This design was run with modified .lib files in place of the original ASAP7 PDK's. Gate delays, capacitances and power were changed (see the excerpt below), so these are not the results of the original ASAP7. The PDK's .lef, .gds and wire RC files are unchanged.

<file path="config.mk">
export PLATFORM = asap7
export DESIGN_NAME = uart_tx_mmio_flat
export DESIGN_NICKNAME = d
export VERILOG_FILES = /design/src/rtl/uart_tx_mmio_if.sv /design/src/rtl/uart_tx_mmio.sv /design/src/flat_wrapper.sv
export SDC_FILE = /design/constraint.sdc
export NUM_CORES = 1
export LEC_CHECK = 0
export BUFFER_PORTS_ARGS = -buffer_cell BUFx2_ASAP7_75t_R
export CORE_ASPECT_RATIO = 0.8
export CORE_UTILIZATION = 35
export CORNER = WC
export DETAILED_ROUTE_END_ITERATION = 8
export GPL_TIMING_DRIVEN = 1
export PLACE_DENSITY = 0.55
export SYNTH_ARGS = -nofsm -noshare
export SYNTH_HDL_FRONTEND = slang
export SYNTH_SLANG_ARGS = --single-unit
export WC_NLDM_LIB_FILES = /design/modified/asap7sc7p5t_AO_RVT_SS_nldm_211120.lib /design/modified/asap7sc7p5t_INVBUF_RVT_SS_nldm_220122.lib /design/modified/asap7sc7p5t_OA_RVT_SS_nldm_211120.lib /design/modified/asap7sc7p5t_SIMPLE_RVT_SS_nldm_211120.lib /design/modified/asap7sc7p5t_SEQ_RVT_SS_nldm_220123.lib
</file>
<file path="constraint.sdc">
# times in ps, capacitances in fF
create_clock -name iCLK -period 773 [get_ports iCLK]
set_input_delay 38.65 -clock iCLK [delete_from_list [all_inputs] [get_ports iCLK]]
set_output_delay 38.65 -clock iCLK [all_outputs]
set_load 10 [all_outputs]
</file>
<file path="src/rtl/uart_tx_mmio_if.sv">
// Core data-bus slice seen by the UART window: strobes, address and write data in, registered read data out.
// Master is the core side; slave is the register block.
interface uart_tx_mmio_if;
    logic        iCE;
    logic        iRD;
    logic        iWR;
    logic [31:0] iADDR;
    logic [31:0] iDATA;
    logic [31:0] oDATA;

    modport master (output iCE, iRD, iWR, iADDR, iDATA, input oDATA);
    modport slave  (input iCE, iRD, iWR, iADDR, iDATA, output oDATA);
endinterface

</file>
<file path="src/rtl/uart_tx_mmio.sv">
// MMIO UART transmitter: bus writes fill a byte FIFO drained by an 8N1 serializer on oTXD; reads return 1 cycle later.
// No bus backpressure: a push into a full FIFO is dropped and latches a sticky overflow flag software can clear.
module uart_tx_mmio #(
    parameter logic [31:0] BASE_ADDR = 32'h8000_0000,
    parameter int          CLK_DIV   = 434,
    parameter int          FIFO_LOG2 = 4
) (
    input  logic            iCLK,
    input  logic            iRST,
    uart_tx_mmio_if.slave   bus,
    output logic            oTXD,
    output logic            oBUSY,
    output logic            oIRQ
);
    localparam int DEPTH = 1 << FIFO_LOG2;
    localparam int CW    = FIFO_LOG2 + 1;
    localparam int BCW   = $clog2(CLK_DIV);

    typedef enum logic [1:0] {S_IDLE, S_START, S_DATA, S_STOP} state_t;

    logic [7:0]           r_mem [DEPTH];
    logic [FIFO_LOG2-1:0] r_wptr;
    logic [FIFO_LOG2-1:0] r_rptr;
    logic [CW-1:0]        r_count;
    logic                 r_ovf;
    logic                 r_irq_en;
    logic [31:0]          r_rdata;

    state_t               r_state;
    logic [BCW-1:0]       r_bitcnt;
    logic [2:0]           r_idx;
    logic [7:0]           r_shift;
    logic                 r_txd;

    logic                 w_hit;
    logic [1:0]           w_off;
    logic                 w_full;
    logic                 w_empty;
    logic                 w_push_req;
    logic                 w_push;
    logic                 w_ovf_set;
    logic                 w_ovf_clr;
    logic                 w_ctrl_wr;
    logic                 w_pop;
    logic                 w_bit_end;
    logic                 w_ser_busy;
    logic [7:0]           w_head;
    logic [31:0]          w_rd_val;
    logic                 w_unused;

    assign w_hit      = bus.iCE && (bus.iADDR[31:4] == BASE_ADDR[31:4]);
    assign w_off      = bus.iADDR[3:2];
    assign w_full     = (r_count == CW'(DEPTH));
    assign w_empty    = (r_count == '0);
    assign w_push_req = w_hit && bus.iWR && (w_off == 2'd0);
    // Fullness is judged before any same-cycle pop, so a push racing a pop on a full FIFO is still lost.
    assign w_push     = w_push_req && !w_full;
    assign w_ovf_set  = w_push_req && w_full;
    assign w_ovf_clr  = w_hit && bus.iWR && (w_off == 2'd1) && bus.iDATA[3];
    assign w_ctrl_wr  = w_hit && bus.iWR && (w_off == 2'd2);
    assign w_bit_end  = (r_bitcnt == BCW'(CLK_DIV - 1));
    assign w_ser_busy = (r_state != S_IDLE);
    assign w_head     = r_mem[r_rptr];
    assign w_pop      = !w_empty && ((r_state == S_IDLE) || ((r_state == S_STOP) && w_bit_end));
    assign w_unused   = &{1'b0, bus.iADDR[1:0], bus.iDATA[31:8]};

    always_comb begin
        w_rd_val = '0;
        case (w_off)
            2'd1: begin
                w_rd_val[0]       = w_full;
                w_rd_val[1]       = w_empty;
                w_rd_val[2]       = w_ser_busy;
                w_rd_val[3]       = r_ovf;
                w_rd_val[8 +: CW] = r_count;
            end
            2'd2:    w_rd_val[0] = r_irq_en;
            default: w_rd_val = '0;
        endcase
    end

    always_ff @(posedge iCLK) begin
        if (w_push) begin
            r_mem[r_wptr] <= bus.iDATA[7:0];
        end
    end

    always_ff @(posedge iCLK or negedge iRST) begin
        if (!iRST) begin
            r_wptr   <= '0;
            r_rptr   <= '0;
            r_count  <= '0;
            r_ovf    <= 1'b0;
            r_irq_en <= 1'b0;
            r_rdata  <= '0;
        end else begin
            if (w_push) begin
                r_wptr <= r_wptr + FIFO_LOG2'(1);
            end
            if (w_pop) begin
                r_rptr <= r_rptr + FIFO_LOG2'(1);
            end
            case ({w_push, w_pop})
                2'b10:   r_count <= r_count + CW'(1);
                2'b01:   r_count <= r_count - CW'(1);
                default: r_count <= r_count;
            endcase
            if (w_ovf_set) begin
                r_ovf <= 1'b1;
            end else if (w_ovf_clr) begin
                r_ovf <= 1'b0;
            end
            if (w_ctrl_wr) begin
                r_irq_en <= bus.iDATA[0];
            end
            // w_rd_val is built from pre-edge state, so a combined read+write returns the old value.
            r_rdata <= (w_hit && bus.iRD) ? w_rd_val : 32'd0;
        end
    end

    always_ff @(posedge iCLK or negedge iRST) begin
        if (!iRST) begin
            r_state  <= S_IDLE;
            r_bitcnt <= '0;
            r_idx    <= '0;
            r_shift  <= '0;
            r_txd    <= 1'b1;
        end else begin
            case (r_state)
                S_IDLE: begin
                    r_txd    <= 1'b1;
                    r_bitcnt <= '0;
                    if (w_pop) begin
                        r_shift <= w_head;
                        r_state <= S_START;
                        r_txd   <= 1'b0;
                    end
                end
                S_START: begin
                    if (w_bit_end) begin
                        r_bitcnt <= '0;
                        r_idx    <= '0;
                        r_state  <= S_DATA;
                        r_txd    <= r_shift[0];
                    end else begin
                        r_bitcnt <= r_bitcnt + BCW'(1);
                    end
                end
                S_DATA: begin
                    if (w_bit_end) begin
                        r_bitcnt <= '0;
                        if (r_idx == 3'd7) begin
                            r_state <= S_STOP;
                            r_txd   <= 1'b1;
                        end else begin
                            r_idx   <= r_idx + 3'd1;
                            r_shift <= r_shift >> 1;
                            r_txd   <= r_shift[1];
                        end
                    end else begin
                        r_bitcnt <= r_bitcnt + BCW'(1);
                    end
                end
                S_STOP: begin
                    if (w_bit_end) begin
                        r_bitcnt <= '0;
                        // Chain straight into the next start bit when more data is queued.
                        if (w_pop) begin
                            r_shift <= w_head;
                            r_state <= S_START;
                            r_txd   <= 1'b0;
                        end else begin
                            r_state <= S_IDLE;
                            r_txd   <= 1'b1;
                        end
                    end else begin
                        r_bitcnt <= r_bitcnt + BCW'(1);
                    end
                end
                default: begin
                    r_state <= S_IDLE;
                    r_txd   <= 1'b1;
                end
            endcase
        end
    end

    assign bus.oDATA = r_rdata;
    assign oTXD      = r_txd;
    assign oBUSY     = w_ser_busy || !w_empty;
    assign oIRQ      = r_irq_en && !oBUSY;
endmodule
</file>
<file path="src/flat_wrapper.sv">
// flat-port wrapper written by rule: the top's interface ports become plain ports
module uart_tx_mmio_flat 
#(
    parameter logic [31:0] BASE_ADDR = 32'h8000_0000,
    parameter int          CLK_DIV   = 434,
    parameter int          FIFO_LOG2 = 4
)
  (iCLK, iRST, oTXD, oBUSY, oIRQ, bus_iCE, bus_iRD, bus_iWR, bus_iADDR, bus_iDATA, bus_oDATA);
  uart_tx_mmio_if bus_i ();
  input  logic iCLK;
  input  logic iRST;
  output logic oTXD;
  output logic oBUSY;
  output logic oIRQ;
  input wire logic [$bits(bus_i.iCE)-1:0] bus_iCE;
  input wire logic [$bits(bus_i.iRD)-1:0] bus_iRD;
  input wire logic [$bits(bus_i.iWR)-1:0] bus_iWR;
  input wire logic [$bits(bus_i.iADDR)-1:0] bus_iADDR;
  input wire logic [$bits(bus_i.iDATA)-1:0] bus_iDATA;
  output wire logic [$bits(bus_i.oDATA)-1:0] bus_oDATA;
  assign bus_i.iCE = bus_iCE;
  assign bus_i.iRD = bus_iRD;
  assign bus_i.iWR = bus_iWR;
  assign bus_i.iADDR = bus_iADDR;
  assign bus_i.iDATA = bus_iDATA;
  assign bus_oDATA = bus_i.oDATA;
  uart_tx_mmio #(.BASE_ADDR(BASE_ADDR), .CLK_DIV(CLK_DIV), .FIFO_LOG2(FIFO_LOG2)) u_core (.iCLK(iCLK), .iRST(iRST), .bus(bus_i), .oTXD(oTXD), .oBUSY(oBUSY), .oIRQ(oIRQ));
endmodule
</file>
<file path="asap7_excerpts/config.mk">
# Some lines of asap7/config.mk
# A value set with ?= is a default, which the design's own settings replace.
export DONT_USE_CELLS          = *x1p*_ASAP7* *xp*_ASAP7*
export DONT_USE_CELLS          += SDF* ICG*
export MIN_ROUTING_LAYER       ?= M2
export MIN_CLK_ROUTING_LAYER   ?= M4
export MAX_ROUTING_LAYER       ?= M7
</file>
<file path="asap7_excerpts/tech.lef">
# Some lines of asap7/lef/asap7_tech_1x_201209.lef
LAYER M1
  TYPE ROUTING ;
  DIRECTION VERTICAL ;
  PITCH 0.036 ;
  WIDTH 0.018 ;
END M1
LAYER M2
  TYPE ROUTING ;
  DIRECTION HORIZONTAL ;
  WIDTH 0.018 ;
  PITCH 0.045 0.036 ;
END M2
LAYER M3
  TYPE ROUTING ;
  DIRECTION VERTICAL ;
  PITCH 0.036 ;
  WIDTH 0.018 ;
END M3
LAYER M4
  TYPE ROUTING ;
  DIRECTION HORIZONTAL ;
  PITCH 0.048 ;
  WIDTH 0.024 ;
END M4
LAYER M5
  TYPE ROUTING ;
  DIRECTION VERTICAL ;
  PITCH 0.048 ;
  WIDTH 0.024 ;
END M5
LAYER M6
  TYPE ROUTING ;
  DIRECTION HORIZONTAL ;
  PITCH 0.064 ;
  WIDTH 0.032 ;
END M6
LAYER M7
  TYPE ROUTING ;
  DIRECTION VERTICAL ;
  PITCH 0.064 ;
  WIDTH 0.032 ;
  TYPE ROUTING ;
  DIRECTION VERTICAL ;
END M7
# Some lines of asap7/lef/asap7sc7p5t_28_R_1x_220121a.lef
SITE asap7sc7p5t
  CLASS CORE ;
  SIZE 0.054 BY 0.270 ;
END asap7sc7p5t
</file>
<file path="asap7_excerpts/setRC.tcl">
# Some lines of asap7/setRC.tcl
# kohm/um and fF/um, for estimates until the routed wires are extracted.
set_layer_rc -layer M2 -resistance 4.62311E-02 -capacitance 1.84542E-01
set_layer_rc -layer M3 -resistance 3.63251E-02 -capacitance 1.53955E-01
set_layer_rc -layer M4 -resistance 2.03083E-02 -capacitance 1.89434E-01
set_layer_rc -layer M5 -resistance 1.93005E-02 -capacitance 1.71593E-01
set_layer_rc -layer M6 -resistance 1.18619E-02 -capacitance 1.76146E-01
set_layer_rc -layer M7 -resistance 1.25311E-02 -capacitance 1.47030E-01
set_wire_rc -signal -resistance 3.23151E-02 -capacitance 1.73323E-01
set_wire_rc -clock -resistance 5.13971E-02 -capacitance 1.44549E-01
</file>
<file path="asap7_excerpts/modified/cells.lib">
/* modified .lib (not the original values) */
/* An excerpt, not the whole library; the values are the modified ones that the flow read. It holds,
   for a selection of cell families, the type with the most total area after synthesis (run 1). It
   also covers part of the worst setup path after layout (run 1). Some of that path's arcs have
   their delay table, with only the index points near the path's slews and loads. Where several
   tables fit an arc's edges, the slowest sets its delay; tables that set no delay on this path are
   left out. The other tables are samples, cut to their first index points. Units and nominal
   conditions, the same in each file, are given once. Other cells, attributes and tables are
   omitted. */
/* /design/modified/asap7sc7p5t_AO_RVT_SS_nldm_211120.lib (modified) */
library (asap7sc7p5t_AO_RVT_SS_nldm_211120) {
  delay_model : table_lookup;
  capacitive_load_unit (1,ff);
  leakage_power_unit : "1pW";
  time_unit : "1ps";
  voltage_unit : "1V";
  input_threshold_pct_fall : 50;
  input_threshold_pct_rise : 50;
  nom_voltage : 0.63;
  output_threshold_pct_fall : 50;
  output_threshold_pct_rise : 50;
  slew_lower_threshold_pct_fall : 10;
  slew_lower_threshold_pct_rise : 10;
  slew_upper_threshold_pct_fall : 90;
  slew_upper_threshold_pct_rise : 90;
  lu_table_template (delay_template_7x7_x1) {
    variable_1 : input_net_transition;
    variable_2 : total_output_net_capacitance;
  }
  cell (AO21x1_ASAP7_75t_R) {
    area : 0.08748;
    leakage_power () {
      value : 941.386;
    }
    pin (Y) {
      direction : output;
      function : "(A1 * A2) + (B)";
      timing () {
        related_pin : "B";
        timing_sense : positive_unate;
        timing_type : combinational;
        when : "(!A1 * A2)";
        cell_fall (delay_template_7x7_x1) {
          index_1 ("10, 20, 40");
          index_2 ("0.72, 1.44");
          values ( \
            "46.8814, 53.5365", \
            "50.257, 56.9287", \
            "57.0347, 63.7098" \
          );
        }
      }
    }
    pin (A1) {
      direction : input;
      capacitance : 0.535086;
      rise_capacitance : 0.535086;
      fall_capacitance : 0.527342;
    }
    pin (A2) {
      direction : input;
      capacitance : 0.549382;
      rise_capacitance : 0.549135;
      fall_capacitance : 0.549382;
    }
    pin (B) {
      direction : input;
      capacitance : 0.550307;
      rise_capacitance : 0.546355;
      fall_capacitance : 0.550307;
    }
  }
}
/* /design/modified/asap7sc7p5t_INVBUF_RVT_SS_nldm_220122.lib (modified) */
library (asap7sc7p5t_INVBUF_RVT_SS_nldm_211120) {
  lu_table_template (delay_template_7x7_x1) {
    variable_1 : input_net_transition;
    variable_2 : total_output_net_capacitance;
  }
  cell (BUFx2_ASAP7_75t_R) {
    area : 0.0729;
    leakage_power () {
      value : 1263.55;
    }
    pin (Y) {
      direction : output;
      function : "A";
      timing () {
        related_pin : "A";
        timing_sense : positive_unate;
        timing_type : combinational;
        cell_rise (delay_template_7x7_x1) {
          index_1 ("5, 10, 20");
          index_2 ("1.44, 2.88, 5.76");
          values ( \
            "31.9733, 38.9133, 51.5687", \
            "34.4585, 41.4295, 53.9547", \
            "39.1651, 46.0732, 58.7403" \
          );
        }
      }
    }
    pin (A) {
      direction : input;
      capacitance : 0.35455;
      rise_capacitance : 0.35455;
      fall_capacitance : 0.354463;
    }
  }
  cell (INVx1_ASAP7_75t_R) {
    area : 0.04374;
    leakage_power () {
      value : 417.223;
    }
    pin (Y) {
      direction : output;
      function : "!A";
      timing () {
        related_pin : "A";
        timing_sense : negative_unate;
        timing_type : combinational;
        cell_rise (delay_template_7x7_x1) {
          index_1 ("40, 80");
          index_2 ("1.44, 2.88");
          values ( \
            "31.3867, 43.1798", \
            "42.1218, 58.4111" \
          );
        }
      }
    }
    pin (A) {
      direction : input;
      capacitance : 0.480376;
      rise_capacitance : 0.480376;
      fall_capacitance : 0.479833;
    }
  }
}
/* /design/modified/asap7sc7p5t_OA_RVT_SS_nldm_211120.lib (modified) */
library (asap7sc7p5t_OA_RVT_SS_nldm_211120) {
  lu_table_template (delay_template_7x7_x1) {
    variable_1 : input_net_transition;
    variable_2 : total_output_net_capacitance;
  }
  power_lut_template (power_template_7x7_x1) {
    variable_1 : input_transition_time;
    variable_2 : total_output_net_capacitance;
  }
  cell (OA21x2_ASAP7_75t_R) {
    area : 0.10206;
    leakage_power () {
      value : 1572.28;
    }
    pin (Y) {
      direction : output;
      function : "(A1 * B) + (A2 * B)";
      timing () {
        related_pin : "A1";
        timing_sense : positive_unate;
        timing_type : combinational;
        cell_rise (delay_template_7x7_x1) {
          index_1 ("5, 10");
          index_2 ("1.44, 2.88, 5.76");
          values ( \
            "31.1032, 37.0795, 47.5104", \
            "32.6803, 38.6648, 49.0991" \
          );
        }
      }
      internal_power () {
        related_pin : "B";
        when : "(!A1 * A2)";
        rise_power (power_template_7x7_x1) {
          index_1 ("5, 10");
          index_2 ("1.44, 2.88, 5.76");
          values ( \
            "0.14729, 0.15376, 0.159788", \
            "0.145229, 0.151471, 0.157604" \
          );
        }
      }
    }
    pin (A1) {
      direction : input;
      capacitance : 0.533525;
      rise_capacitance : 0.528664;
      fall_capacitance : 0.533525;
    }
    pin (A2) {
      direction : input;
      capacitance : 0.564641;
      rise_capacitance : 0.564641;
      fall_capacitance : 0.563831;
    }
    pin (B) {
      direction : input;
      capacitance : 0.552872;
      rise_capacitance : 0.552872;
      fall_capacitance : 0.546569;
    }
  }
}
/* /design/modified/asap7sc7p5t_SIMPLE_RVT_SS_nldm_211120.lib (modified) */
library (asap7sc7p5t_SIMPLE_RVT_SS_nldm_211120) {
  lu_table_template (delay_template_7x7_x1) {
    variable_1 : input_net_transition;
    variable_2 : total_output_net_capacitance;
  }
  power_lut_template (power_template_7x7_x1) {
    variable_1 : input_transition_time;
    variable_2 : total_output_net_capacitance;
  }
  cell (AND2x2_ASAP7_75t_R) {
    area : 0.08748;
    leakage_power () {
      value : 1016.31;
    }
    pin (Y) {
      direction : output;
      function : "(A * B)";
    }
    pin (A) {
      direction : input;
      capacitance : 0.331147;
      rise_capacitance : 0.331147;
      fall_capacitance : 0.323494;
    }
    pin (B) {
      direction : input;
      capacitance : 0.362887;
      rise_capacitance : 0.362517;
      fall_capacitance : 0.362887;
    }
  }
  cell (AND5x1_ASAP7_75t_R) {
    area : 0.11664;
    pin (Y) {
      direction : output;
      function : "(A * B * C * D * E)";
      timing () {
        related_pin : "E";
        timing_sense : positive_unate;
        timing_type : combinational;
        cell_rise (delay_template_7x7_x1) {
          index_1 ("10, 20");
          index_2 ("5.76, 11.52, 23.04");
          values ( \
            "115.191, 162.021, 253.685", \
            "117.627, 164.48, 256.142" \
          );
        }
      }
    }
    pin (A) {
      direction : input;
      capacitance : 0.355958;
      rise_capacitance : 0.354665;
      fall_capacitance : 0.355958;
    }
    pin (B) {
      direction : input;
      capacitance : 0.320484;
      rise_capacitance : 0.320484;
      fall_capacitance : 0.313484;
    }
    pin (C) {
      direction : input;
      capacitance : 0.319504;
      rise_capacitance : 0.319504;
      fall_capacitance : 0.311255;
    }
    pin (D) {
      direction : input;
      capacitance : 0.319291;
      rise_capacitance : 0.319291;
      fall_capacitance : 0.311501;
    }
    pin (E) {
      direction : input;
      capacitance : 0.347426;
      rise_capacitance : 0.347426;
      fall_capacitance : 0.337938;
    }
  }
  cell (FAx1_ASAP7_75t_R) {
    area : 0.20412;
    leakage_power () {
      value : 1954.37;
    }
    pin (CON) {
      direction : output;
      function : "(!A * !B) + (!A * !CI) + (!B * !CI)";
      timing () {
        related_pin : "CI";
        timing_sense : negative_unate;
        timing_type : combinational;
        when : "(A * !B)";
        cell_fall (delay_template_7x7_x1) {
          index_1 ("40, 80");
          index_2 ("0.72, 1.44, 2.88");
          values ( \
            "45.3023, 54.7097, 72.7305", \
            "59.8967, 72.1585, 93.05" \
          );
        }
      }
    }
    pin (SN) {
      direction : output;
      function : "(A * B * !CI) + (A * !B * CI) + (!A * B * CI) + (!A * !B * !CI)";
    }
    pin (A) {
      direction : input;
      capacitance : 1.64779;
      rise_capacitance : 1.64779;
      fall_capacitance : 1.64456;
    }
    pin (B) {
      direction : input;
      capacitance : 1.80297;
      rise_capacitance : 1.80198;
      fall_capacitance : 1.80297;
    }
    pin (CI) {
      direction : input;
      capacitance : 1.36818;
      rise_capacitance : 1.36367;
      fall_capacitance : 1.36818;
    }
  }
  cell (NAND2x1_ASAP7_75t_R) {
    area : 0.08748;
    leakage_power () {
      value : 479.353;
    }
    pin (Y) {
      direction : output;
      function : "(!A) + (!B)";
      timing () {
        related_pin : "A";
        timing_sense : negative_unate;
        timing_type : combinational;
        cell_rise (delay_template_7x7_x1) {
          index_1 ("5, 10, 20");
          index_2 ("0.72, 1.44, 2.88");
          values ( \
            "15.851, 20.8772, 30.7176", \
            "17.5921, 22.6614, 32.5428", \
            "21.3383, 26.3768, 36.2585" \
          );
        }
      }
      internal_power () {
        related_pin : "B";
        rise_power (power_template_7x7_x1) {
          index_1 ("5, 10");
          index_2 ("0.72, 1.44, 2.88");
          values ( \
            "0.182704, 0.188419, 0.192576", \
            "0.1752, 0.182356, 0.187312" \
          );
        }
      }
    }
    pin (A) {
      direction : input;
      capacitance : 0.702923;
      rise_capacitance : 0.702923;
      fall_capacitance : 0.678239;
    }
    pin (B) {
      direction : input;
      capacitance : 0.702577;
      rise_capacitance : 0.702508;
      fall_capacitance : 0.702577;
    }
  }
  cell (NOR2x1_ASAP7_75t_R) {
    area : 0.08748;
    leakage_power () {
      value : 1000.87;
    }
    pin (Y) {
      direction : output;
      function : "(!A * !B)";
      timing () {
        related_pin : "A";
        timing_sense : negative_unate;
        timing_type : combinational;
        cell_rise (delay_template_7x7_x1) {
          index_1 ("5, 10, 20");
          index_2 ("0.72, 1.44, 2.88");
          values ( \
            "19.3831, 25.8468, 38.633", \
            "21.6518, 28.1633, 41.0021", \
            "25.5791, 32.1393, 45.0562" \
          );
        }
      }
    }
    pin (A) {
      direction : input;
      capacitance : 0.799174;
      rise_capacitance : 0.776128;
      fall_capacitance : 0.799174;
    }
    pin (B) {
      direction : input;
      capacitance : 0.812306;
      rise_capacitance : 0.812306;
      fall_capacitance : 0.810841;
    }
  }
  cell (OR3x1_ASAP7_75t_R) {
    area : 0.08748;
    leakage_power () {
      value : 516.748;
    }
    pin (Y) {
      direction : output;
      function : "(A) + (B) + (C)";
      timing () {
        related_pin : "A";
        timing_sense : positive_unate;
        timing_type : combinational;
        cell_rise (delay_template_7x7_x1) {
          index_1 ("5, 10, 20");
          index_2 ("0.72, 1.44");
          values ( \
            "16.1707, 20.2673", \
            "17.6366, 21.7534", \
            "20.5602, 24.6551" \
          );
        }
      }
    }
    pin (A) {
      direction : input;
      capacitance : 0.444835;
      rise_capacitance : 0.444835;
      fall_capacitance : 0.444236;
    }
    pin (B) {
      direction : input;
      capacitance : 0.413831;
      rise_capacitance : 0.40849;
      fall_capacitance : 0.413831;
    }
    pin (C) {
      direction : input;
      capacitance : 0.414253;
      rise_capacitance : 0.407017;
      fall_capacitance : 0.414253;
    }
  }
  cell (TIEHIx1_ASAP7_75t_R) {
    area : 0.04374;
    leakage_power () {
      value : 0.756108;
    }
    pin (H) {
      direction : output;
      function : "1";
    }
  }
  cell (XNOR2x2_ASAP7_75t_R) {
    area : 0.16038;
    leakage_power () {
      value : 1639.98;
    }
    pin (Y) {
      direction : output;
      function : "(A * B) + (!A * !B)";
      timing () {
        related_pin : "B";
        timing_sense : negative_unate;
        timing_type : combinational;
        when : "!A";
        cell_rise (delay_template_7x7_x1) {
          index_1 ("20, 40");
          index_2 ("1.44, 2.88");
          values ( \
            "45.3775, 50.45", \
            "50.8331, 55.9143" \
          );
        }
      }
    }
    pin (A) {
      direction : input;
      capacitance : 0.748819;
      rise_capacitance : 0.748143;
      fall_capacitance : 0.748819;
    }
    pin (B) {
      direction : input;
      capacitance : 0.712797;
      rise_capacitance : 0.712797;
      fall_capacitance : 0.642128;
    }
  }
}
/* /design/modified/asap7sc7p5t_SEQ_RVT_SS_nldm_220123.lib (modified) */
library (asap7sc7p5t_SEQ_RVT_SS_nldm_220123) {
  lu_table_template (delay_template_7x7) {
    variable_1 : input_net_transition;
    variable_2 : total_output_net_capacitance;
  }
  power_lut_template (passive_power_template_7x1) {
    variable_1 : input_transition_time;
  }
  cell (DFFASRHQNx1_ASAP7_75t_R) {
    area : 0.37908;
    pin (QN) {
      direction : output;
      function : "IQN";
      timing () {
        related_pin : "CLK";
        timing_sense : non_unate;
        timing_type : rising_edge;
        cell_rise (delay_template_7x7) {
          index_1 ("20, 40, 80");
          index_2 ("1.44, 2.88");
          values ( \
            "73.9735, 85.1621", \
            "79.7187, 90.9049", \
            "88.7652, 99.9536" \
          );
        }
      }
    }
    pin (CLK) {
      direction : input;
      capacitance : 0.316807;
      rise_capacitance : 0.316807;
      fall_capacitance : 0.316379;
    }
    pin (D) {
      direction : input;
      capacitance : 0.385302;
      rise_capacitance : 0.385302;
      fall_capacitance : 0.380836;
    }
    pin (RESETN) {
      direction : input;
      capacitance : 0.513938;
      rise_capacitance : 0.513938;
      fall_capacitance : 0.511778;
    }
    pin (SETN) {
      direction : input;
      capacitance : 0.749279;
      rise_capacitance : 0.749279;
      fall_capacitance : 0.748907;
    }
    ff (IQN,IQNN) {
      clear : "!SETN";
      clocked_on : "CLK";
      next_state : "!D";
      preset : "!RESETN";
    }
  }
  cell (DFFHQNx1_ASAP7_75t_R) {
    area : 0.2916;
    leakage_power () {
      value : 1794.5;
    }
    pin (QN) {
      direction : output;
      function : "IQN";
    }
    pin (CLK) {
      direction : input;
      capacitance : 0.326046;
      rise_capacitance : 0.325994;
      fall_capacitance : 0.326046;
      internal_power () {
        when : "(!D * !QN)";
        fall_power (passive_power_template_7x1) {
          index_1 ("5, 10, 20");
          values ( \
            "0.618284, 0.615403, 0.60979" \
          );
        }
      }
    }
    pin (D) {
      direction : input;
      capacitance : 0.38305;
      rise_capacitance : 0.38305;
      fall_capacitance : 0.37862;
    }
    ff (IQN,IQNN) {
      clocked_on : "CLK";
      next_state : "!D";
    }
  }
}
</file>
# results with the modified .lib
# After elaboration in Yosys (flattened, before gate mapping)
# Memory sizes are Yosys's and may differ from the RTL's.
# Cells that the tools add are included.
[word_totals] ramBits=128 reg_bits=70 mem_bits_ro=0 latchBits=0 inputBits=69 mem_count=1
[classes] n_addsub=6 shift=0 bitwise_logic=0 n_mul=0 n_reduce_logical=30 div=0 eq_ne=17 order_cmp=0 n_mux=33
[memory_table] memory="u_core.r_mem" words=16 width=8 read_ports=1 rd_ports_with_merged_regs=0 write_ports=1 line_no="uart_tx_mmio.sv:21" source="logic [7:0] r_mem [DEPTH];"
[ops] operator="2-to-1 mux 8 bit" count=4
[ops] operator="equality test 28 bit (second input constant)" count=1
[ops] operator="case mux 8 bit (3 select lines)" count=1
[ops] operator="case mux 9 bit (2 select lines)" count=1
[ops] operator="2-to-1 mux 13 bit" count=1
[ops] operator="logical AND 1 bit" count=12
[ops] operator="2-to-1 mux 3 bit" count=4
[ops] operator="2-to-1 mux 1 bit" count=10
[ops] operator="2-to-1 mux 2 bit" count=5
[ops] operator="inequality test 2 x 1 -> 1 bit (second input constant)" count=5
[ops] operator="case mux 5 bit (2 select lines)" count=1
[ops] operator="adder 9 x 1 -> 9 bit (second input constant)" count=1
[ops] operator="equality test 9 bit (second input constant)" count=1
[ops] operator="2-to-1 mux 9 bit" count=1
[ops] operator="adder 4 x 1 -> 4 bit (second input constant)" count=2
[ops] operator="equality test 2 bit (second input constant)" count=4
[ops] operator="case mux 2 bit (4 select lines)" count=1
[ops] operator="AND reduction 4 bit" count=2
[ops] operator="nonzero test 2 bit" count=4
[ops] operator="equality test 2 x 1 -> 1 bit (second input constant)" count=3
[ops] operator="case mux 3 bit (2 select lines)" count=1
[ops] operator="adder 5 x 1 -> 5 bit (second input constant)" count=1
[ops] operator="equality test 5 bit (second input constant)" count=1
[ops] operator="logical NOT 5 bit" count=1
[ops] operator="14 further kinds" count=18

# Longest topological paths before layout
# Gate-level depths: netlist (run 1).
[logic_depth] ltp_word=7 depth_mapped=13 mapped_depth_nobuf=10

# Least setup slack after synthesis (run 1)
# No wires, ideal clock.
[synth_path] kind="flip-flop to flip-flop" from="register u_core.r_count[2]" to="register u_core.r_count[3]" t_arrival_ps=727.4 setup_ps=28.1 period_less_slack_ps=755.5 slack_ps=17.5 required_time_ps=744.9 path_stages_with_launch=14 cell_sequence="DFFASRHQNx1 BUFx6f AND4x2 AO21x1 OR5x1 BUFx3 AND3x1 BUFx4f FAx1 INVx1 FAx1 AND4x1 AO21x1 XNOR2x2"
[synth_between] elab_chain_cells=5 elab_cells_between_ends=12 cone_classes="add/sub (2); eq/ne (3); mux (1); reduce/logical (6)"
[synth_rtl] item="start: declaration" line_no="uart_tx_mmio.sv:24" source="logic [CW-1:0] r_count;"
[synth_rtl] item="start signal: assignment" line_no="uart_tx_mmio.sv:104" source="2'b10: r_count <= r_count + CW'(1);"
[synth_rtl] item="start signal: assignment" line_no="uart_tx_mmio.sv:105" source="2'b01: r_count <= r_count - CW'(1);"
[synth_rtl] item="start signal: assignment" line_no="uart_tx_mmio.sv:106" source="default: r_count <= r_count;"
[synth_rtl] item="equality test 5 bit or logical NOT 5 bit (tied branches)" line_no="uart_tx_mmio.sv:53, uart_tx_mmio.sv:54"
[synth_rtl] item="logical NOT 1 bit, on equally long branches" line_no="uart_tx_mmio.sv:57, uart_tx_mmio.sv:64"
[synth_rtl] item="logical AND 1 bit, on equally long branches" line_no="uart_tx_mmio.sv:57, uart_tx_mmio.sv:64"
[synth_rtl] item="equality test 2 x 1 -> 1 bit or equality test 2 bit (tied branches)" line_no="uart_tx_mmio.sv:103" source="case ({w_push, w_pop})"
[synth_rtl] item="case mux 5 bit (2 select lines) or nonzero test 2 bit (tied branches)"
# Several ways; a longest one is shown, not always the timed one.
# A chain may end at the register's enable or synchronous reset.

# Final worst setup path (run 1)
[layout_path] from="register u_core.r_bitcnt[1]" to="register u_core.r_count[3]"
[layout_between] elab_chain_cells=6 elab_cells_between_ends=8 cone_classes="eq/ne (3); mux (1); reduce/logical (4)"
[layout_rtl] item="start: declaration" line_no="uart_tx_mmio.sv:30" source="logic [BCW-1:0] r_bitcnt;"
[layout_rtl] item="start signal: assignment" line_no="uart_tx_mmio.sv:146" source="r_bitcnt <= r_bitcnt + BCW'(1);"
[layout_rtl] item="start signal: assignment" line_no="uart_tx_mmio.sv:161" source="r_bitcnt <= r_bitcnt + BCW'(1);"
[layout_rtl] item="start signal: assignment" line_no="uart_tx_mmio.sv:177" source="r_bitcnt <= r_bitcnt + BCW'(1);"
[layout_rtl] item="equality test 9 bit (*)" line_no="uart_tx_mmio.sv:61" source="assign w_bit_end = (r_bitcnt == BCW'(CLK_DIV - 1));"
[layout_rtl] item="logical AND 1 bit (*)" line_no="uart_tx_mmio.sv:64" source="assign w_pop = !w_empty && ((r_state == S_IDLE) || ((r_state == S_STOP) && w_bit_end));"
[layout_rtl] item="logical OR 1 bit (*)" line_no="uart_tx_mmio.sv:64"
[layout_rtl] item="logical AND 1 bit (*)" line_no="uart_tx_mmio.sv:64"
[layout_rtl] item="equality test 2 x 1 -> 1 bit or equality test 2 bit (tied branches)" line_no="uart_tx_mmio.sv:103"
[layout_rtl] item="case mux 5 bit (2 select lines) or nonzero test 2 bit (tied branches)"
# Every way passes the cells marked *; elsewhere a longest branch is shown, timed or not.

# Cells and area after synthesis (run 1), for the excerpt's cell types
[synth_cells_by_type] cell_type="DFFHQNx1" count=128 area_um2=37.325
[synth_cells_by_type] cell_type="NAND2x1" count=208 area_um2=18.196
[synth_cells_by_type] cell_type="DFFASRHQNx1" count=47 area_um2=17.817
[synth_cells_by_type] cell_type="OA21x2" count=136 area_um2=13.880
[synth_cells_by_type] cell_type="BUFx2" count=78 area_um2=5.686
[synth_cells_by_type] cell_type="INVx1" count=112 area_um2=4.899
[synth_cells_by_type] cell_type="OR3x1" count=27 area_um2=2.362
[synth_cells_by_type] cell_type="AO21x1" count=22 area_um2=1.925
[synth_cells_by_type] cell_type="XNOR2x2" count=10 area_um2=1.604
[synth_cells_by_type] cell_type="AND2x2" count=11 area_um2=0.962
[synth_cells_by_type] cell_type="NOR2x1" count=11 area_um2=0.962
[synth_cells_by_type] cell_type="FAx1" count=2 area_um2=0.408
[synth_cells_by_type] cell_type="AND5x1" count=2 area_um2=0.233
[synth_cells_by_type] cell_type="TIEHIx1" count=1 area_um2=0.044
[synth_cells_by_type] cell_type="other types (26)" count=196 area_um2=23.518
[synth_cells_by_type] cell_type="all cells" count=991 area_um2=129.820

# Worst setup path after layout (run 1), arc by arc
# With extracted wires. A load is pins plus wire; the timer also models wire resistance, so a delay can differ from the table's value at that load.
[layout_path_start] kind="flip-flop to flip-flop" launch_clock_arrival_ps=135.0
[layout_arcs] cell_type="DFFASRHQNx1" pins="CLK->QN" edges="rise->rise" input_wire_delay_ps=0.0 input_slew_ps=24.7 load_cap_fF=2.77 arc_delay_ps=85.6 t_out_ps=220.6
[layout_arcs] cell_type="AND2x2" pins="B->Y" edges="rise->rise" input_wire_delay_ps=0.2 input_slew_ps=50.7 load_cap_fF=0.46 arc_delay_ps=46.8 t_out_ps=267.5
[layout_arcs] cell_type="AND5x1" pins="E->Y" edges="rise->rise" input_wire_delay_ps=0.0 input_slew_ps=16.0 load_cap_fF=2.92 arc_delay_ps=93.4 t_out_ps=360.9
[layout_arcs] cell_type="AO21x2" pins="A1->Y" edges="rise->rise" input_wire_delay_ps=0.5 input_slew_ps=69.2 load_cap_fF=6.03 arc_delay_ps=86.4 t_out_ps=447.7
[layout_arcs] cell_type="AND3x1" pins="A->Y" edges="rise->rise" input_wire_delay_ps=1.9 input_slew_ps=75.8 load_cap_fF=2.35 arc_delay_ps=77.9 t_out_ps=527.5
[layout_arcs] cell_type="FAx1" pins="CI->CON" edges="rise->fall" input_wire_delay_ps=0.2 input_slew_ps=54.8 load_cap_fF=1.40 arc_delay_ps=60.5 t_out_ps=588.2
[layout_arcs] cell_type="INVx1" pins="A->Y" edges="fall->rise" input_wire_delay_ps=0.1 input_slew_ps=71.6 load_cap_fF=1.52 arc_delay_ps=40.6 t_out_ps=628.9
[layout_arcs] cell_type="FAx1" pins="CI->CON" edges="rise->fall" input_wire_delay_ps=0.2 input_slew_ps=48.5 load_cap_fF=1.71 arc_delay_ps=61.9 t_out_ps=691.0
[layout_arcs] cell_type="AND4x1" pins="A->Y" edges="fall->fall" input_wire_delay_ps=0.1 input_slew_ps=77.1 load_cap_fF=0.63 arc_delay_ps=47.8 t_out_ps=738.9
[layout_arcs] cell_type="AO21x1" pins="B->Y" edges="fall->fall" input_wire_delay_ps=0.0 input_slew_ps=16.9 load_cap_fF=0.71 arc_delay_ps=49.1 t_out_ps=788.1
[layout_arcs] cell_type="XNOR2x2" pins="B->Y" edges="fall->rise" input_wire_delay_ps=0.0 input_slew_ps=22.5 load_cap_fF=0.48 arc_delay_ps=42.7 t_out_ps=830.8
[layout_capture] t_arrival_ps=830.9 required_time_ps=879.7 slack_ps=48.8

# results with the modified .lib
==> results of run 1 <==
sequential cells by signal, summed over array words and instances (netlist names):
name / count
u_core.r_mem: 128
u_core.bus.oDATA: 9
u_core.r_bitcnt: 9
u_core.r_shift: 8
u_core.r_count: 5
u_core.r_rptr: 4
u_core.r_wptr: 4
u_core.r_idx: 3
u_core.r_state: 2
u_core.oTXD: 1
u_core.r_irq_en: 1
u_core.r_ovf: 1
synthesized netlist by cell type (all sizes together) (14+ instances only):
cell	instances
OA33	14
OA21	136
AO21	24
BUF	114
DFFASRHQN	47
OR3	27
DFFHQN	128
NAND2	208
OA211	70
INV	112
worst max-delay path, delay by kind of cell (launching register included):
family / cells / cell delay, ps
buffers and inverters: 1 / 41
XOR/XNOR: 1 / 43
AO/OA/AOI/OAI: 2 / 135
AND/OR/NAND/NOR: 4 / 266
flip-flops: 1 / 86
adder cells (fa/ha/maj): 2 / 122
report_power, final:
part	internal [uW]	total [uW]	leakage, uW	switching (uW)
sequential	264	265	0.305	0.729
clock	240	319	0.107	79.1
combinational	7.70	20.4	0.673	12.1
total	511	604	1.09	91.9
cells by family after synthesis:
| kind of cell | after synthesis | share of synthesized area [%] |
|---|---|---|
| XOR/XNOR | 12 | 1.482 |
| other | 2 | 0.06739 |
| adder cells (fa/ha/maj) | 2 | 0.3145 |
| AO/OA/AOI/OAI | 257 | 21.47 |
| buffers and inverters | 226 | 11.68 |
| AND/OR/NAND/NOR | 317 | 22.51 |
| flip-flops | 175 | 42.48 |
final timing paths:
| check | start | to | slack [ps] | cells past startpoint |
|---|---|---|---|---|
| setup / recovery | u_core.r_bitcnt[1] | u_core.r_count[3] | 49 | 10 |
| hold / removal | bus_iDATA[3] | u_core.r_mem[3][3] | 5 | 2 |
| setup reg to reg | u_core.r_bitcnt[1] | u_core.r_count[3] | 49 | 10 |
| hold reg to reg | u_core.r_idx[2] | u_core.r_idx[2] | 83 | 1 |
| max in group asynchronous | iRST | u_core.oTXD | 685 | 4 |
| min in group asynchronous | iRST | u_core.r_bitcnt[4] | 19 | 4 |
final cells by class:
class                      instances  area [um^2]
multi-input combinational        588        59.43
inverter                         112        4.899
tap                              126        3.674
clock inverter                    12        2.449
clock buffer                      20        6.299
sequential                       175        55.14
tie                               70        3.062
fill                            1761        223.9
timing repair buffer              82        6.707
per-stage QoR:
| stage | worst slack [ps] | util [%] | instances |
|---|---|---|---|
| 3_5_place_dp | 60.49 | 36.00 | 1135 |
| 4_1_cts | 50.01 | 38.75 | 1185 |
| 6_report | 48.82 | 38.75 | 1185 |
| 5_1_grt | 18.60 | 38.75 | 1185 |
| 2_1_floorplan | 17.49 | - | 1059 |
| 3_3_place_gp | 61.36 | 36.00 | 1135 |
layout by cell type, fill, tap and decap left out, types with 23 or more instances in the layout:
cell type    netlist  final
BUFx2             78     72
DFFASRHQNx1       47     47
DFFHQNx1         128    128
INVx1            112    112
NAND2x1          208    208
OA211x2           70     70
OA21x2           136    136
OR3x1             27     27
TIEHIx1            1     47
TIELOx1            1     23
routing by layer:
metal	up-vias	track usage, %	share of wire (%)
M7	-	0	0
M6	0	0	0.12
M5	2	2.144	4.1
M4	115	1.846	5.8
M3	332	11.44	42
M2	4652	17.48	48
M1	3282	-	-
what timing repair did:
| action | CTS | global route |
|---|---|---|
| resized for setup | 0 | 0 |
| hold buffers | 18 | 0 |
| hold endpoints to repair | 125 | 0 |
==> summary.txt, run 1 <==
Drt
  – M3 wire len: a little over 1000 um
  – Vias per inst: 7.074
  – Final antenna-violating net count: 0
  – Initial DRC Count: about 210
  – Wire per inst: about 2 um
  – Total Wirelength: about 2400 um
  – WL M4: 142 um
  – Routed vias: about 8400
  – Wl on M2: 1163 um
  – # DRC: 0
  – 1st-pass router iterations: 4

Synth
  – Synth warnings: 1
  – Synth Cell Area: between 100 and 150 um^2
  – Top cells by area, synth: DFFHQNx1 (29%), NAND2x1 (14%), DFFASRHQNx1 (14%), OA21x2 (11%), OA211x2 (6.3%)
  – Post-synthesis cell type count: 40
  – Yosys reg bits: approximately 180
  – Seq/Total Area, Yosys: 42.48%
  – Top FF cell, synth: DFFHQNx1
  – Post-synthesis average cell area: between 0.1 and 0.15 um^2
  – Yosys top cell area share: between 20% and 30%
  – Async SR Flop Fraction: between 20 and 30%
  – Largest area contributor in the netlist: DFFHQNx1
  – Synth Instances: just under 1000

Status
  – Status: finished, final reports clean

CTS
  – Reg clk slew, reported paths: ~26 ps
  – Clk sinks: about 180
  – CTS buffer count: 17
  – CTS Root Buffer Type: BUFx8
  – H-tree Lvls: 4
  – Clock latency on the worst-skew pair: between 100 and 150 ps
  – CTS tree: done
  – Max clock buf depth: 2
  – Post-CTS setup buffers: 0

Worst setup path
  – CP Cell Sequence: AND2x2, AND5x1, AO21x2, AND3x1, FAx1, INVx1, FAx1, AND4x1, AO21x1, XNOR2x2
  – WP data required: slightly below 900 ps
  – Crit path DAT: a little over 800 ps
  – Critical Path Slowest Stage Cell: AND5x1
  – Crit Path Class: register to register
  – Crit start category: register
  – Largest stage delay on the critical path: 93 ps
  – CP Max Fanout: 8
  – CP Capture Type: register
  – Cell repeated most along the worst path: FAx1

Floorplan
  – Chip height: between 15 and 20 um
  – FP Rows: 63
  – Initial Utilization: between 30% and 40%
  – Die area: ~450 um^2
  – Core area: between 300 and 400 um^2
  – Die width: around 24 um
  – Io pins: 104

STA
  – Worst slew pin tran: 210.6 ps
  – Peak Freq: between 1 and 1.5 GHz
  – Tcrit/Tclk final: a little over nine tenths
  – Max-slew violations: 0
  – Post-route setup TNS: 0 ps
  – RSZ-0062 raised after global routing: no
  – Final Skew: approximately 10 ps
  – WHS: between 4 and 5 ps
  – Final hold viol count: 0
  – Slew HR: around 34%
  – Final setup viols: 0
  – Tmin final: around 720 ps

Cells and area
  – # diodes: 0
  – Fin area: 141.7 um^2
  – Area grow syn2layout: 9.120%
  – Final nets: 1117
  – Share of layout cells above drive strength 1: between 30% and 40%

Place
  – GPL Wtd Cong: between 0.5 and 0.6
  – Post-DP HPWL: 1597 um
  – Placed cell areas: roughly 130 um^2
  – I/O Buffers: 54

GRT
  – Number of global-route vias before repair: about 7500
  – Remaining global-route overflow: 0
  – Largest net degree at the start of global routing: 48
  – First-pass GRT wire length: 3828 um
  – GR Util All Layers: 6.667%

Power
  – Total power: 604.3 uW
  – Pwr/cell area: about 4300 nW/um^2
  – Peak supply drop: 3565 uV
  – Leak: around 1.1 uW

Worst hold path
  – Hold crit path type: input port to register

Run
  – Max_cap viols: 0
(Power assumes the default switching activity.)
==> inputs of run 2 (changes only) <==
--- a/config.mk
+++ b/config.mk
@@ -11,7 +11,7 @@
 export CORNER = WC
 export DETAILED_ROUTE_END_ITERATION = 8
 export GPL_TIMING_DRIVEN = 1
-export PLACE_DENSITY = 0.55
+export PLACE_DENSITY = 0.53
 export SYNTH_ARGS = -nofsm -noshare
 export SYNTH_HDL_FRONTEND = slang
 export SYNTH_SLANG_ARGS = --single-unit
==> constraint.sdc (replaced) <==
# times in ps, capacitances in fF
create_clock -name iCLK -period 830 [get_ports iCLK]
set_input_delay 41.5 -clock iCLK [delete_from_list [all_inputs] [get_ports iCLK]]
set_output_delay 41.5 -clock iCLK [all_outputs]
set_load 10 [all_outputs]
# results with the modified .lib
==> summary.txt, run 2 (synthesis gave the netlist of run 1 again) <==
Status
  – Status: finished, final reports clean

CTS
  – Clk sinks: 175 (unchanged)
  – CTS Root Buffer Type: BUFx8
  – CTS buffer count: 17 (unchanged)
  – CTS tree: done
  – H-tree Lvls: 4 (unchanged)
  – Post_cts resized: 0 (unchanged)
  – Reg clk slew, reported paths: 25 ps (about the same)
  – Clock latency on the worst-skew pair: 136 ps (about the same)
  – Max clock buf depth: 2 (unchanged)

Floorplan
  – Die area: 452.4 um^2 (unchanged)
  – FP Rows: 63 (unchanged)
  – Core area: 365.6 um^2 (unchanged)
  – Chip height: 19.23 um (unchanged)
  – Io pins: 104 (unchanged)
  – Initial Utilization: 35.51% (unchanged)
  – Die width: 23.53 um (unchanged)

Cells and area
  – Commonest non-fill, non-tap cell in the layout: NAND2x1
  – Largest register FFs: 128 (unchanged)
  – Share of layout cells above drive strength 1: 35.11% (-0.40 points)
  – Reg area: 55.14 um^2 (unchanged)
  – Commonest non-fill, non-tap cells in the layout: NAND2x1 (208), OA21x2 (136), DFFHQNx1 (128)
  – Final nets: 1109 (-0.72%)
  – # diodes: 0 (unchanged)
  – Area grow syn2layout: 7.570%
  – Multi-input logic area: 59.43 um^2 (unchanged)
  – Final design utilization: 38.20% (-0.55 points)
  – Biggest register: u_core.r_mem
  – # fillers: 1818 (+3.2%)

STA
  – Final Skew: 10.40 ps (-0.05660 ps)
  – WHS: 4.951 ps (+0.2714 ps)
  – Final hold viol count: 0 (unchanged)
  – Tmin final: 747.3 ps (+23.08 ps)
  – Max-slew violations: 0 (unchanged)
  – Worst slew pin tran: 246.5 ps (+35.98 ps)
  – RSZ-0062 raised after global routing: no
  – Peak Freq: 1.338 GHz (-3.1%)
  – Slew HR: 22.96% (-11 points)
  – Post-route setup TNS: 0 ps (unchanged)
  – Tcrit/Tclk final: 90.03% (-3.7 points)
  – Final setup viols: 0 (unchanged)

Drt
  – Initial DRC Count: 182 (-13%)
  – # DRC: 0 (unchanged)
  – Wire per inst: 2.099 um (+1.8%)
  – M3 wire len: 1100 um (+6.5%)
  – Final antenna-violating net count: 0 (unchanged)
  – 1st-pass router iterations: 4 (unchanged)
  – Total Wirelength: 2471 um (+1.1%)
  – Vias per inst: 7.063 (-0.16%)
  – Wl on M2: 1162 um (about the same)
  – WL M4: 118 um (-17%)
  – Routed vias: 8313 (-0.84%)

GRT
  – GR Util All Layers: 6.759% (+0.092 points)
  – Remaining global-route overflow: 0 (unchanged)
  – Largest net degree at the start of global routing: 74 (+54%)
  – First-pass GRT wire length: 3832 um (+0.10%)
  – Number of global-route vias before repair: 7336 (-2.3%)

Worst setup path
  – CP Max Fanout: 13 (+5)
  – Crit Path Class: register to register
  – CP Capture Type: register
  – Crit Reg-Reg Startpoint: u_core.r_state[1]
  – WP data required: 937 ps (+58 ps)
  – R2R Setup Slk: 83 ps (+34 ps)
  – Worst setup path start: u_core.r_state[1]
  – Crit start category: register
  – Crit path DAT: 855 ps (+24 ps)

Power
  – Peak supply drop: 2422 uV (-32%)
  – Leak: 1.063 uW (-2.1%)
  – Pwr/cell area: 3974 nW/um^2 (-6.9%)

Worst hold path
  – Hold crit path type: input port to register
  – Worst min-delay path startpoint: bus_iDATA[0]

Place
  – I/O Buffers: 54 (unchanged)
  – Post-DP HPWL: 1589 um (-0.49%)
  – GPL Wtd Cong: 0.5345 (-0.19%)

Run
  – Max_cap viols: 0 (unchanged)
## run 2: power by group
part	internal (uW)	leakage, uW	switching (uW)
registers	246	0.305	0.665
clock network	220	0.103	69.5
logic	7.01	0.655	11.2
total	472	1.06	81.4
## run 2: timing repair
| action | in CTS | in global routing |
|---|---|---|
| hold endpoints to repair | 73 | 10 |
| setup buffers | 0 | 0 |
| hold buffers | 11 | 3 |
## run 2: per-layer routing
layer	track usage (%)	vias to the layer above	share of wire, %
M7	0	-	0
M6	0	0	0
M5	2.225	0	3.6
M4	1.701	94	4.8
M3	12.00	301	45
M2	17.37	4652	47
M1	-	3266	-
## run 2: final timing paths
kind,cells past startpoint,endpoint
worst max-delay path,10,u_core.r_count[3]
worst max register to register,10,u_core.r_count[3]
worst min register to register,1,u_core.r_idx[2]
max in group asynchronous,4,u_core.oTXD
min in group asynchronous,4,u_core.r_bitcnt[1]
worst min-delay path,2,u_core.r_mem[11][0]
## run 2: final cells by class
class                      instances  area share (%)
multi-input combinational        588           42.56
sequential                       175           39.49
clock buffer                      20           4.510
timing repair buffer              74           4.176
inverter                         112           3.518
tap                              126           2.631
tie                               70           2.193
clock inverter                    12          0.9292
## run 2: worst max-delay path, cell delays in order, from the launching register on
cell	delay [ps]
DFFASRHQNx1	92
INVx1	38
AND2x2	95
NOR3x2	88
AND3x1	63
FAx1	67
INVx1	43
FAx1	75
AND4x1	78
AO21x1	41
XNOR2x2	35
## run 2: through the flow
stage               instance area (um^2)  std cells  setup WS (ps)  total power [uW]
global route                       139.6       1177          44.77             566.0
global placement                   131.0       1131          97.89             271.2
CTS                                139.4       1174          82.76             558.0
floorplan                          132.8       1059          74.49             268.8
finish                             139.6       1177          82.75             554.9
detailed placement                 131.0       1131          90.23             271.3
